`src/rtl/rns_banked_reg_file.sv`:
```
// Two-bank register file: an 8-bit integer bank and an RNS bank of
// NUM_DOMAINS 8-bit residues per entry. Includes a sequential clear engine.
// Ports:
//   clk, reset (async, active low)
//   rd_addr1/2 : {bank, index}; rd_data1/2, rd_valid1/2 are combinational
//   rd_addr3   : integer-bank index; rd_data3 is combinational
//   wr_en, wr_RNS, wr_addr, wr_data, wr_dom_mask : write port
//   wr_drop    : registered pulse, a write arrived during CLEAR
//   clr_req    : starts a clear; clr_busy while clearing, clr_done one cycle after
module rns_banked_reg_file #(
  parameter int NUM_DOMAINS = 2,
  parameter int DEPTH       = 8,
  parameter int AW          = 3
) (
  input  logic                     clk,
  input  logic                     reset,
  input  logic [AW:0]              rd_addr1,
  input  logic [AW:0]              rd_addr2,
  output logic [NUM_DOMAINS*8-1:0] rd_data1,
  output logic [NUM_DOMAINS*8-1:0] rd_data2,
  output logic                     rd_valid1,
  output logic                     rd_valid2,
  input  logic [AW-1:0]            rd_addr3,
  output logic [7:0]               rd_data3,
  input  logic                     wr_en,
  input  logic                     wr_RNS,
  input  logic [AW-1:0]            wr_addr,
  input  logic [NUM_DOMAINS*8-1:0] wr_data,
  input  logic [NUM_DOMAINS-1:0]   wr_dom_mask,
  output logic                     wr_drop,
  input  logic                     clr_req,
  output logic                     clr_busy,
  output logic                     clr_done
);
  localparam int DW = NUM_DOMAINS * 8;

  typedef enum logic [1:0] {IDLE, CLEAR, DONE} state_t;

  state_t                   state;
  logic [AW-1:0]            idx;
  logic [DEPTH-1:0][7:0]    int_mem;
  logic [DEPTH-1:0][DW-1:0] rns_mem;
  logic [DEPTH-1:0]         int_vld;
  logic [DEPTH-1:0]         rns_vld;
  logic                     wr_acc;
  logic [DW-1:0]            rns_merged;

  assign wr_acc = wr_en && (state != CLEAR);

  // Post-write RNS entry at wr_addr; shared by storage update and bypass,
  // since a bypass hit always addresses the same entry.
  for (genvar d = 0; d < NUM_DOMAINS; d++) begin : g_merge
    assign rns_merged[8*d +: 8] = wr_dom_mask[d] ? wr_data[8*d +: 8]
                                                 : rns_mem[wr_addr][8*d +: 8];
  end

  // Read ports 1 and 2
  logic [1:0][AW:0] rd_addr;
  logic [1:0][DW-1:0] rd_data;
  logic [1:0] rd_valid;
  assign rd_addr = {rd_addr2, rd_addr1};

  for (genvar p = 0; p < 2; p++) begin : g_rd
    logic          is_rns;
    logic [AW-1:0] ix;
    logic          hit;
    always_comb begin
      is_rns = rd_addr[p][AW];
      ix     = rd_addr[p][AW-1:0];
      hit    = wr_acc && (wr_RNS == is_rns) && (wr_addr == ix);
      if (is_rns) begin
        rd_data[p]  = hit ? rns_merged : rns_mem[ix];
        rd_valid[p] = hit | rns_vld[ix];
      end else begin
        rd_data[p]  = DW'(hit ? wr_data[7:0] : int_mem[ix]);
        rd_valid[p] = hit | int_vld[ix];
      end
    end
  end

  assign rd_data1  = rd_data[0];
  assign rd_data2  = rd_data[1];
  assign rd_valid1 = rd_valid[0];
  assign rd_valid2 = rd_valid[1];

  assign rd_data3 = (wr_acc && !wr_RNS && (wr_addr == rd_addr3)) ? wr_data[7:0]
                                                                  : int_mem[rd_addr3];

  // Storage. Writes and clear never collide: writes are refused in CLEAR.
  always_ff @(posedge clk or negedge reset) begin
    if (!reset) begin
      int_mem <= '0;
      rns_mem <= '0;
      int_vld <= '0;
      rns_vld <= '0;
    end else if (state == CLEAR) begin
      int_mem[idx] <= '0;
      rns_mem[idx] <= '0;
      int_vld[idx] <= 1'b0;
      rns_vld[idx] <= 1'b0;
    end else if (wr_acc) begin
      if (wr_RNS) begin
        rns_mem[wr_addr] <= rns_merged;
        rns_vld[wr_addr] <= 1'b1;
      end else begin
        int_mem[wr_addr] <= wr_data[7:0];
        int_vld[wr_addr] <= 1'b1;
      end
    end
  end

  // Clear sequencer with registered status outputs
  always_ff @(posedge clk or negedge reset) begin
    if (!reset) begin
      state    <= IDLE;
      idx      <= '0;
      clr_busy <= 1'b0;
      clr_done <= 1'b0;
      wr_drop  <= 1'b0;
    end else begin
      wr_drop <= wr_en && (state == CLEAR);
      case (state)
        IDLE: if (clr_req) begin
          state    <= CLEAR;
          idx      <= '0;
          clr_busy <= 1'b1;
        end
        CLEAR: begin
          if (idx == AW'(DEPTH - 1)) begin
            state    <= DONE;
            clr_busy <= 1'b0;
            clr_done <= 1'b1;
          end else begin
            idx <= idx + 1'b1;
          end
        end
        DONE: begin
          state    <= IDLE;
          clr_done <= 1'b0;
        end
        default: begin
          state    <= IDLE;
          clr_busy <= 1'b0;
          clr_done <= 1'b0;
        end
      endcase
    end
  end
endmodule

```
`config.mk`:
```
export PLATFORM = ihp-sg13g2
export DESIGN_NAME = rns_banked_reg_file
export DESIGN_NICKNAME = d
export VERILOG_FILES = /design/src/rtl/rns_banked_reg_file.sv
export SDC_FILE = /design/constraint.sdc
export NUM_CORES = 1
export LEC_CHECK = 0
export BUFFER_PORTS_ARGS = -buffer_cell sg13g2_buf_4
export CORE_ASPECT_RATIO = 2
export CORE_UTILIZATION = 57
export DETAILED_ROUTE_END_ITERATION = 6
export GPL_TIMING_DRIVEN = 0
export PLACE_DENSITY = 0.77
export SYNTH_ARGS = -nofsm -noshare
export SYNTH_HDL_FRONTEND = slang
export SYNTH_SLANG_ARGS = --single-unit
```
`constraint.sdc`:
```
create_clock -name clk -period 3.2 [get_ports clk]
set_clock_uncertainty 0.1 [all_clocks]
set_input_delay 0 -clock clk [delete_from_list [all_inputs] [get_ports clk]]
set_output_delay 0 -clock clk [all_outputs]
set_load 0.02 [all_outputs]
```
; ---- After elaboration in Yosys (flattened, before gate mapping)
; Cells that the tools add are included.
[totals]
regBits = 216
inputBits = 37
wordCells = 148
[op_classes]
n_addsub = 1
order_cmp = 7
n_eq_ne = 13
n_mux = 68
bitwise = 15
reduce_logical = 21
[op_table]
columns = cell, count
row1 = $mux W128, 3
row2 = $mux W64, 3
row3 = $bmux W16 S3, 3
row4 = $mux W16, 9
row5 = $and A128 B128 Y128, 1
row6 = $bwmux W128, 1
row7 = $mux W8, 16
row8 = $not A128 Y128, 1
row9 = $demux W16 S3, 2
row10 = $bmux W8 S3, 3
row11 = $and A64 B64 Y64, 1
row12 = $bwmux W64, 1
row13 = $not A64 Y64, 1
row14 = $demux W8 S3, 2
row15 = $lt A3 B4 Y1 const B, 5
row16 = $and A8 B8 Y8, 2
row17 = $or A8 B8 Y8, 2
row18 = $bmux W1 S3, 4
row19 = $mux W1, 11
row20 = $logic_and A1 B1 Y1, 10
row21 = $eq A3 B3 Y1, 3
row22 = $not A8 Y8, 1
row23 = $reduce_and A2 Y1, 4
row24 = $demux W1 S3, 2
row25 = other kinds (20), 34

; ---- Longest topological paths before layout
; Gate-level depths: netlist of run 1.
[logic_depth]
depth_word = 8
ltp_mapped = 11
ltp_nobuf = 5

; ---- Least setup slack after synthesis of run 1
; OpenSTA, ideal clock, no wires.
[synth_path]
path_kind = reg2out
start = register state[1]
end = output port rd_data2[11]
t_arrival_ns = 1.213
t_required_ns = 3.100
slack_ns = 1.887
stages_incl_launch_ff = 10
cell_sequence = dfrbpq_1 buf_16 nand2b_2 buf_8 nand4_1 buf_4 nor3_2 buf_8 a21oi_1 a221oi_1
[synth_via]
elab_chain_len = 6
[synth_lines]
columns = element, line_no
row1 = from (decl), 39  ; state_t state;
row2 = from (signal assigned), 115  ; state <= IDLE;
row3 = from (signal assigned), 124  ; state <= CLEAR;
row4 = from (signal assigned), 130  ; state <= DONE;
row5 = $ne A2 B1 Y1, 48  ; assign wr_acc = wr_en && (state != CLEAR);
row6 = $logic_and A1 B1 Y1, 48
row7 = $logic_and A1 B1 Y1 (2 in a row), 70  ; hit = wr_acc && (wr_RNS == is_rns) && (wr_addr == ix);
row8 = $mux W16, 72  ; rd_data[p] = hit ? rns_merged : rns_mem[ix];
row9 = $mux W16, 71  ; if (is_rns) begin
row10 = to (decl), 20  ; output logic [NUM_DOMAINS*8-1:0] rd_data2,
; No other way between the ends.

; ---- Final worst setup path of run 1
[layout_path]
start = input port rd_addr2[0]
end = output port rd_data2[11]
[layout_via]
elab_chain_len = 4
elab_cells_between_ends = 6
cone_classes = eq/ne: 1 / mux: 4 / reduce/logical: 1
[layout_lines]
columns = element, line_no
row1 = from (decl), 18  ; input logic [AW:0] rd_addr2,
row2 = $bmux W16 S3 or $eq A3 B3 Y1 (tied branches), "72, 70"
row3 = $mux W16 (not written as such) or $logic_and A1 B1 Y1 (tied branches), "72, 70"
row4 = $mux W16 (*), 72
row5 = $mux W16 (*), 71
; Every way passes the cells marked *; elsewhere a longest branch is shown, timed or not. The select of a mux whose other input is x is not followed.

==> results of run 1 <==
cell usage after synthesis (6+ instances only):
master / instances / area (µm²)
inv_1: 24 / 130.6
buf_1: 29 / 210.5
nand4_1: 8 / 87.09
a221oi_1: 40 / 580.6
a21o_1: 24 / 304.8
nor2b_1: 30 / 272.2
nand2_1: 135 / 979.8
mux4_1: 115 / 4382
mux2_1: 73 / 1325
a22oi_1: 15 / 162.7
nor4_1: 8 / 87.09
nor2_1: 29 / 210.5
buf_2: 87 / 789.3
and3_1: 6 / 76.20
buf_4: 56 / 812.9
nand2b_1: 36 / 326.6
buf_8: 21 / 495.3
xor2_1: 6 / 87.09
and2_1: 15 / 136.1
dfrbpq_1: 216 / 10580
a21oi_1: 36 / 326.6
or2_1: 18 / 163.3
nor3_1: 17 / 154.2
nand3_1: 172 / 1560
o21ai_1: 273 / 2477
nand3b_1: 6 / 76.20
metrics by stage:
step           util (%)  power, mW
2_1_floorplan         -      7.313
3_3_place_gp      59.75      8.299
3_5_place_dp      62.52      8.569
4_1_cts           66.06      10.89
5_1_grt           66.06      11.31
6_report          66.06      11.06
cell families after synthesis:
group / count (synthesis) / share of synthesized area (%)
AND/OR/NAND/NOR: 501 / 16.09
multiplexers: 188 / 20.84
XOR/XNOR: 11 / 0.5830
flip-flops: 216 / 38.64
AO/OA/AOI/OAI: 388 / 14.06
buffers and inverters: 224 / 9.798
layer usage:
| layer | track usage, % | wire length, µm | vias up | share of wire [%] |
|---|---|---|---|---|
| Metal1 | - | - | 6501 | - |
| Metal2 | 48.14 | 38560 | 7724 | 38 |
| Metal3 | 22.70 | 33340 | 2086 | 33 |
| Metal4 | 14.64 | 28830 | 155 | 28 |
| Metal5 | 0.09646 | 774 | - | 0.76 |
registers in the layout (all words and copies together) (netlist names):
signal / count
rns_mem: 128
int_mem: 64
int_vld: 8
rns_vld: 8
idx: 3
state: 2
clr_busy: 1
clr_done: 1
wr_drop: 1
layout make-up:
| type | count | area share, % |
|---|---|---|
| timing repair buffer | 253 | 7.608 |
| inverter | 26 | 0.4759 |
| buffer | 198 | 8.107 |
| multi-input combinational | 1088 | 45.17 |
| clock buffer | 33 | 4.788 |
| sequential | 216 | 33.85 |
power by group through the flow:
stage          registers, mW  clock network (mW)  logic, mW
5_1_grt                 5.60                2.40       3.30
2_1_floorplan           5.29                   0       2.02
6_report                5.56                2.36       3.15
3_3_place_gp            5.50                   0       2.79
4_1_cts                 5.51                2.32       3.06
3_5_place_dp            5.54                   0       3.03
worst max-delay path: stages:
cell and delay (ps):
buf_4 70, buf_1 240, buf_4 210, buf_1 450, buf_4 260, buf_1 420
mux4_1 290, nand2_1 70, a221oi_1 230, buf_4 180
final timing paths:
kind	startpoint	endpoint	cells after the start
min in group asynchronous	reset	int_mem[59]	3
min reg2reg	clr_done	clr_done	2
max	rd_addr2[0]	rd_data2[11]	10
max in group asynchronous	reset	int_vld[3]	6
min	wr_data[11]	rns_mem[123]	5
max reg2reg	state[1]	int_mem[62]	13
==> results.sh, run 1 <==
export IMPL_status="complete, no violations"
export IMPL_cp_start_kind="primary input"
export IMPL_p_comb_share_pct=28.4
export IMPL_cts_buffer_depth=3
export IMPL_n_fill_cell=2259
export IMPL_regArea_um2=10580
export IMPL_initial_utilization_pct=57.88
export IMPL_grt_pass1_vias=14721
export IMPL_slew_violations=0
export IMPL_dpl_hpwl_um=82430
export IMPL_leakagePower_nw=1232
export IMPL_slew_headroom_pct=75.43
export IMPL_synth_area_per_cell_um2=17.92
export IMPL_grt_setup_unrepaired="false"
export IMPL_syn_num_nets=1565
export IMPL_drc=0
export IMPL_setup_viol=0
export IMPL_post_route_period_util_pct=78.61
export IMPL_cts_resized=0
export IMPL_syn_inst=1528
export IMPL_cts_tree="done"
export IMPL_cp_end_kind="output port"
export IMPL_clockPowerShare_pct=21.3
export IMPL_clkTransAtPathRegs_ps=30
export IMPL_drive_gt1_share_pct=15.33
export IMPL_fp_dieArea_um2=65550
export IMPL_synth_ff_latch_count=216
export IMPL_layout_common_cells="273 x o21ai_1, 216 x dfrbpq_1, 210 x buf_1"
export IMPL_final_area_um2=31260
export IMPL_numCtsBuffers=32
export IMPL_num_rows=81
export IMPL_antenna_left=0
export IMPL_grt_max_degree=9
export IMPL_ys_seq_area_share_pct=38.64
export IMPL_postLayoutSetupSlackWorst_ps=684.4
export IMPL_root_buffer="buf_16"
export IMPL_yosys_warnings=1
export IMPL_grt_first_pass_wirelength_um=137100
export IMPL_max_vdd_ir_drop_uv=8636
export IMPL_placed_area_um2=29590
export IMPL_max_freq_ghz=0.3975
export IMPL_ctsHtreeMaxLevel=2
export IMPL_antenna_found_initial=0
export IMPL_gr_total_overflow=0
export IMPL_p_int_mw=7.912
export IMPL_netlist_area_um2=27390
export IMPL_p_per_area_nw_per_um2=353.9
export IMPL_antenna_cells=0
export IMPL_tap_cells=0
export IMPL_fin_crit_ps=2516
export IMPL_dr_pass1_iters=5
export IMPL_r2r_setup_slack_ps=830
export IMPL_pin_count=82
export IMPL_hp_class="in2reg"
export IMPL_worst_pin_slew_ps=616.1
export IMPL_core_area_um2=47320
export IMPL_switching_share_pct=28.48
export IMPL_drt_iter0_drc=2359
export IMPL_die_y_um=345
export IMPL_port_buffer_count=61
export IMPL_die_w_um=190
export IMPL_final_common_cell="o21ai_1"
export IMPL_clk_latency_ps=260
export IMPL_required_ps=3100
export IMPL_fin_tns_setup_ps=0
export IMPL_cts_sinks=216
export IMPL_vias=16466
export IMPL_worst_ep_arrival_time_ps=2420
export IMPL_gp_congestion=0.6366
export IMPL_multi_input_area_um2=14120
export IMPL_postCtsHoldBufs=11
export IMPL_fin_cells=1814
export IMPL_hold_violations=0
export IMPL_dp_cells=1770
export IMPL_critPathMaxFanout=8
export IMPL_track_usage_pct=20.23
export IMPL_fanout_violations=0
export IMPL_post_drt_wl_per_cell_um=55.96
export IMPL_cts_setup_buffers=0
export IMPL_synth_cell_types=37
export IMPL_switching_power_mw=3.150
export IMPL_wirelength_um=101500
export IMPL_synthFlopType="dfrbpq_1"
export IMPL_maxCapViolCount=0
export IMPL_area_growth_synth_to_final_pct=14.15
export IMPL_nets=1852
export IMPL_place_ws_ps=686.8
export IMPL_viasPerCell=9.077
export IMPL_seq_power_share_pct=50.3
export IMPL_whs_ps=55.23
export IMPL_setup_worst_path_class="in2out"
Power figures use the tool's default switching activity.
==> run 2: changes to the inputs <==
clock period = 2.47 ns   (was 3.2 ns; I/O delays follow)
==> results.sh, run 2 (synthesis gave the netlist of run 1 again) <==
export IMPL_status="finished, violations left"
export IMPL_violations="negative setup slack"
export IMPL_grt_pass1_vias=14721
export IMPL_track_usage_pct=20.23
export IMPL_initial_utilization_pct=57.88
export IMPL_p_per_area_nw_per_um2=458.4
export IMPL_grt_first_pass_wirelength_um=137100
export IMPL_cts_sinks=216
export IMPL_ctsHtreeMaxLevel=2
export IMPL_wl_metal2_um=38400
export IMPL_n_fill_cell=2259
export IMPL_drive_gt1_share_pct=15.49
export IMPL_wirelength_um=101400
export IMPL_path_cells="buf_4, buf_1, buf_4, buf_1, buf_2, buf_1, o21ai_1, a221oi_1, mux4_1, buf_4"
export IMPL_dr_pass1_iters=5
export IMPL_antenna_cells=0
export IMPL_largest_reg_flops=128
export IMPL_metal3WireLength_um=33020
export IMPL_die_y_um=345
export IMPL_largest_registers="rns_mem (128), int_mem (64)"
export IMPL_drc=0
export IMPL_slew_headroom_pct=75.10
export IMPL_worst_ep_arrival_time_ps=2380
export IMPL_max_freq_ghz=0.4038
export IMPL_clk_latency_ps=260
export IMPL_slowest_delay_ps=450
export IMPL_seq_power_share_pct=50.3
export IMPL_switching_share_pct=28.48
export IMPL_layout_common_cells="273 x o21ai_1, 216 x dfrbpq_1, 207 x buf_1"
export IMPL_clkTransAtPathRegs_ps=30
export IMPL_final_util_pct=66.08
export IMPL_fanout_violations=0
export IMPL_antenna_left=0
export IMPL_fin_crit_ps=2476
export IMPL_core_area_um2=47320
export IMPL_die_w_um=190
export IMPL_fp_dieArea_um2=65550
export IMPL_postLayoutSetupSlackWorst_ps=-6.243
export IMPL_hold_violations=0
export IMPL_cp_slowest_cell="buf_1"
export IMPL_worst_pin_slew_ps=624.3
export IMPL_post_route_period_util_pct=100.3
export IMPL_dpl_hpwl_um=82430
export IMPL_grt_max_degree=9
export IMPL_root_buffer="buf_16"
export IMPL_cts_buffer_depth=3
export IMPL_antenna_found_initial=0
export IMPL_regArea_um2=10580
export IMPL_leakagePower_nw=1232
export IMPL_cts_setup_buffers=0
export IMPL_setup_viol=1
export IMPL_grt_setup_unrepaired="false"
export IMPL_nets=1852
export IMPL_multi_input_area_um2=14120
export IMPL_fin_tns_setup_ps=-6.243
export IMPL_hp_class="in2reg"
export IMPL_cts_tree="done"
export IMPL_setup_worst_path_class="in2out"
export IMPL_final_common_cell="o21ai_1"
export IMPL_max_vdd_ir_drop_uv=11150
export IMPL_required_ps=2370
export IMPL_drt_iter0_drc=2468
export IMPL_pin_count=82
export IMPL_numCtsBuffers=32
export IMPL_tap_cells=0
export IMPL_slew_violations=0
export IMPL_regMostFlops="rns_mem"
export IMPL_vias=16343
export IMPL_cp_end_kind="output port"
export IMPL_gr_total_overflow=0
export IMPL_port_buffer_count=61
export IMPL_num_rows=81
export IMPL_path_buf_inv=7
export IMPL_routed_wl_metal4_um=29040
export IMPL_clockPowerShare_pct=21.3
export IMPL_post_drt_wl_per_cell_um=55.88
export IMPL_p_int_mw=10.25
export IMPL_worst_path_dominant_cell_family="buffers and inverters"
export IMPL_maxCapViolCount=0
export IMPL_critPathMaxFanout=8
export IMPL_cp_start_kind="primary input"
export IMPL_viasPerCell=9.009
export IMPL_gp_congestion=0.6366
export IMPL_p_comb_share_pct=28.5
export IMPL_area_growth_synth_to_final_pct=14.17
export IMPL_switching_power_mw=4.082
## run 2: cell count changes in the layout (fill, tap and decap cells not counted)
| cell | previous run | this run |
|---|---|---|
| buf_1 | 210 | 207 |
| buf_2 | 87 | 90 |
## run 2: stage by stage
step	worst slack, ps	cells	hold slack (ps)	power, mW	cell area, µm²
after floorplan	1157	1528	-2.992	9.474	27390
after global placement	611.2	1589	123.8	10.75	28270
after detailed placement	-43.22	1770	101.0	11.10	29590
after CTS	32.68	1814	26.70	14.11	31260
after global routing	0.5878	1814	25.69	14.65	31270
final	-6.243	1814	60.39	14.33	31270
## run 2: what timing repair did
action,CTS,global route
hold buffers,11,0
resized for setup,0,3
hold endpoints to repair,28,0
endpoints found under the setup margin,0,10
## run 2: power groups by stage
stage               clock network (mW)  registers, mW  logic (mW)
CTS                               3.00           7.14        3.96
detailed placement                   0           7.18        3.92
finish                            3.05           7.20        4.08
global route                      3.11           7.26        4.28
floorplan                            0           6.86        2.62
global placement                     0           7.13        3.62
## run 2: tightest hold or removal path, stage by stage
cell     delay, ps
buf_4           60
nor2_1          50
a21o_1          90
buf_4           80
o21ai_1         80
## run 2: layout make-up
type                    count  area share [%]
flip-flops and latches    216           33.84
repair buffers            253           7.624
plain buffers             198           8.106
inverters                  26          0.4758
clock buffers              33           4.787
multi-input cells        1088           45.17
## run 2: final timing paths
kind / startpoint / to / slack (ps) / cells after the start
max: rd_addr1[1] / rd_data1[3] / -6 / 10
min: wr_data[11] / rns_mem[123] / 60 / 5
max reg2reg: state[1] / int_mem[62] / 100 / 13
min reg2reg: clr_done / clr_done / 190 / 2
max in group asynchronous: reset / int_vld[3] / 940 / 6
min in group asynchronous: reset / int_mem[59] / 370 / 3
## run 2: metal layers
layer	track usage [%]	up-vias	part of all wire, %
Metal3	22.70	2053	33
Metal1	-	6498	-
Metal5	0.09646	-	0.89
Metal4	14.64	144	29
Metal2	48.14	7648	38
==> run 3: changes to the inputs <==
CORE_UTILIZATION = 25   (was 57)
GPL_ROUTABILITY_DRIVEN = 0   (was unset)
PLACE_DENSITY = unset   (was 0.77)
==> results.sh, run 3 (synthesis gave the netlist of run 1 again) <==
export IMPL_status="complete, no violations"
export IMPL_leakagePower_nw=5032
export IMPL_antenna_left=0
export IMPL_worst_ep_arrival_time_ps=2320
export IMPL_maxCapViolCount=0
export IMPL_routed_wl_metal4_um=30800
export IMPL_final_common_cell="o21ai_1"
export IMPL_setup_worst_path_class="in2out"
export IMPL_r2r_start="state[1]"
export IMPL_rr_endpoint="rns_mem[90]"
export IMPL_fanout_violations=0
export IMPL_fin_crit_ps=2416
export IMPL_pin_count=82
export IMPL_p_per_area_nw_per_um2=460.8
export IMPL_setup_viol=0
export IMPL_antenna_cells=0
export IMPL_track_usage_pct=10.60
export IMPL_cp_end_kind="output port"
export IMPL_post_route_period_util_pct=97.80
export IMPL_grt_pass1_vias=14803
export IMPL_regMostFlops="rns_mem"
export IMPL_top_layer_used="Metal5"
export IMPL_numCtsBuffers=32
export IMPL_vias=16438
export IMPL_fp_dieArea_um2=135400
export IMPL_p_int_mw=10.25
export IMPL_root_buffer="buf_16"
export IMPL_rr_worst_depth=13
export IMPL_clkTransAtPathRegs_ps=30
export IMPL_postLayoutSetupSlackWorst_ps=54.37
export IMPL_metal3WireLength_um=35780
export IMPL_required_ps=2370
export IMPL_nets=1854
export IMPL_cts_tree="done"
export IMPL_n_fill_cell=7181
export IMPL_min_from="wr_data[15]"
export IMPL_clockPowerShare_pct=21.4
export IMPL_cts_setup_buffers=0
export IMPL_clk_latency_ps=260
export IMPL_slew_violations=0
export IMPL_multi_input_area_um2=14140
export IMPL_initial_utilization_pct=25.20
export IMPL_drive_gt1_share_pct=15.91
export IMPL_num_rows=123
export IMPL_dp_cells=1771
export IMPL_place_ws_ps=-171.5
export IMPL_worst_pin_slew_ps=610.4
export IMPL_layout_common_cells="273 x o21ai_1, 216 x dfrbpq_1, 202 x buf_1"
export IMPL_cp_start_kind="primary input"
export IMPL_wl_metal2_um=45490
export IMPL_core_area_um2=108700
export IMPL_largest_registers="rns_mem (128), int_mem (64)"
export IMPL_cts_sinks=216
export IMPL_hold_violations=0
export IMPL_grt_max_degree=9
export IMPL_gr_total_overflow=0
export IMPL_drt_iter0_drc=2288
export IMPL_hold_path_depth=5
export IMPL_die_w_um=269.0
export IMPL_area_growth_synth_to_final_pct=14.35
export IMPL_dpl_hpwl_um=93920
export IMPL_port_buffer_count=61
export IMPL_slew_headroom_pct=75.66
export IMPL_grt_first_pass_wirelength_um=148400
export IMPL_cts_buffer_depth=3
export IMPL_viasPerCell=9.052
export IMPL_post_drt_wl_per_cell_um=61.94
export IMPL_grt_setup_unrepaired="false"
export IMPL_switching_share_pct=28.93
export IMPL_regArea_um2=10580
export IMPL_switching_power_mw=4.175
export IMPL_largest_reg_flops=128
export IMPL_wirelength_um=112500
export IMPL_p_comb_share_pct=28.7
export IMPL_tap_cells=0
export IMPL_ctsHtreeMaxLevel=2
export IMPL_critPathMaxFanout=8
export IMPL_die_y_um=503.1
export IMPL_fin_cells=1816
export IMPL_r2r_setup_slack_ps=350
export IMPL_drc=0
export IMPL_max_vdd_ir_drop_uv=4668
export IMPL_antenna_found_initial=0
export IMPL_max_freq_ghz=0.4140
export IMPL_holdPathEnd="rns_mem[111]"
export IMPL_seq_power_share_pct=49.9
export IMPL_fin_tns_setup_ps=0
export IMPL_dr_pass1_iters=5
export IMPL_hp_class="in2reg"
[run 3: changes by cell type in the layout (fill, tap and decap cells not counted)]
cell / change
buf_2: +6
buf_1: -5
nor3_1: -2
nor3_2: +2
dlygate4sd3_1: +1
[run 3: repair_timing]
| action | 4_1_cts | 5_1_grt |
|---|---|---|
| resized for setup | 6 | 5 |
| hold endpoints to repair | 39 | 0 |
| endpoints found under the setup margin | 16 | 14 |
| hold buffers | 12 | 0 |
| pin swaps | 0 | 1 |
[run 3: worst max path at each step]
stage                    start            to  slack [ps]  depth (start not counted)
global route        wr_addr[1]  rd_data1[11]          40                         13
finish              wr_addr[1]  rd_data1[14]          50                         13
global placement         reset      clr_busy         490                          1
floorplan             state[1]  rd_data2[11]        1160                          9
detailed placement  wr_addr[2]  rd_data1[12]        -170                         13
CTS                 wr_addr[1]  rd_data1[11]          10                         13
[run 3: worst max-delay path, stage by stage]
cell and delay [ps]:
buf_4 70, buf_8 70, buf_1 350, buf_4 240, buf_2 230, xor2_1 120
nor3_1 170, and2_1 200, buf_8 110, buf_1 240, o21ai_1 130, a21oi_1 200
buf_4 170
[run 3: metrics by stage]
stage / power (mW) / instance area [µm²] / utilization [%] / hold slack (ps)
after floorplan: 9.474 / 27390 / - / -2.992
final: 14.43 / 31320 / 28.82 / 74.52
after global placement: 10.84 / 28270 / 26.01 / 117.8
after CTS: 14.25 / 31300 / 28.80 / 29.79
after detailed placement: 11.20 / 29590 / 27.23 / 87.67
after global routing: 14.80 / 31320 / 28.82 / 41.09
[run 3: power groups by stage]
| stage | Combinational (mW) | Clock (mW) | Sequential, mW |
|---|---|---|---|
| after detailed placement | 4.02 | 0 | 7.18 |
| after CTS | 4.06 | 3.05 | 7.14 |
| after global routing | 4.38 | 3.17 | 7.25 |
| final | 4.14 | 3.09 | 7.20 |
| after floorplan | 2.62 | 0 | 6.86 |
| after global placement | 3.72 | 0 | 7.12 |
[run 3: final cells by class]
class	instances	area share (%)
Multi-Input combinational cell	1088	45.14
Sequential cell	216	33.79
Timing Repair Buffer	255	7.723
Clock buffer	33	4.780
Buffer	198	8.093
Inverter	26	0.4751
[run 3: layer usage]
metal	track usage, %	vias up
Metal1	-	6489
Metal2	25.50	7948
Metal3	11.47	1912
Metal4	7.743	89
Metal5	0	-
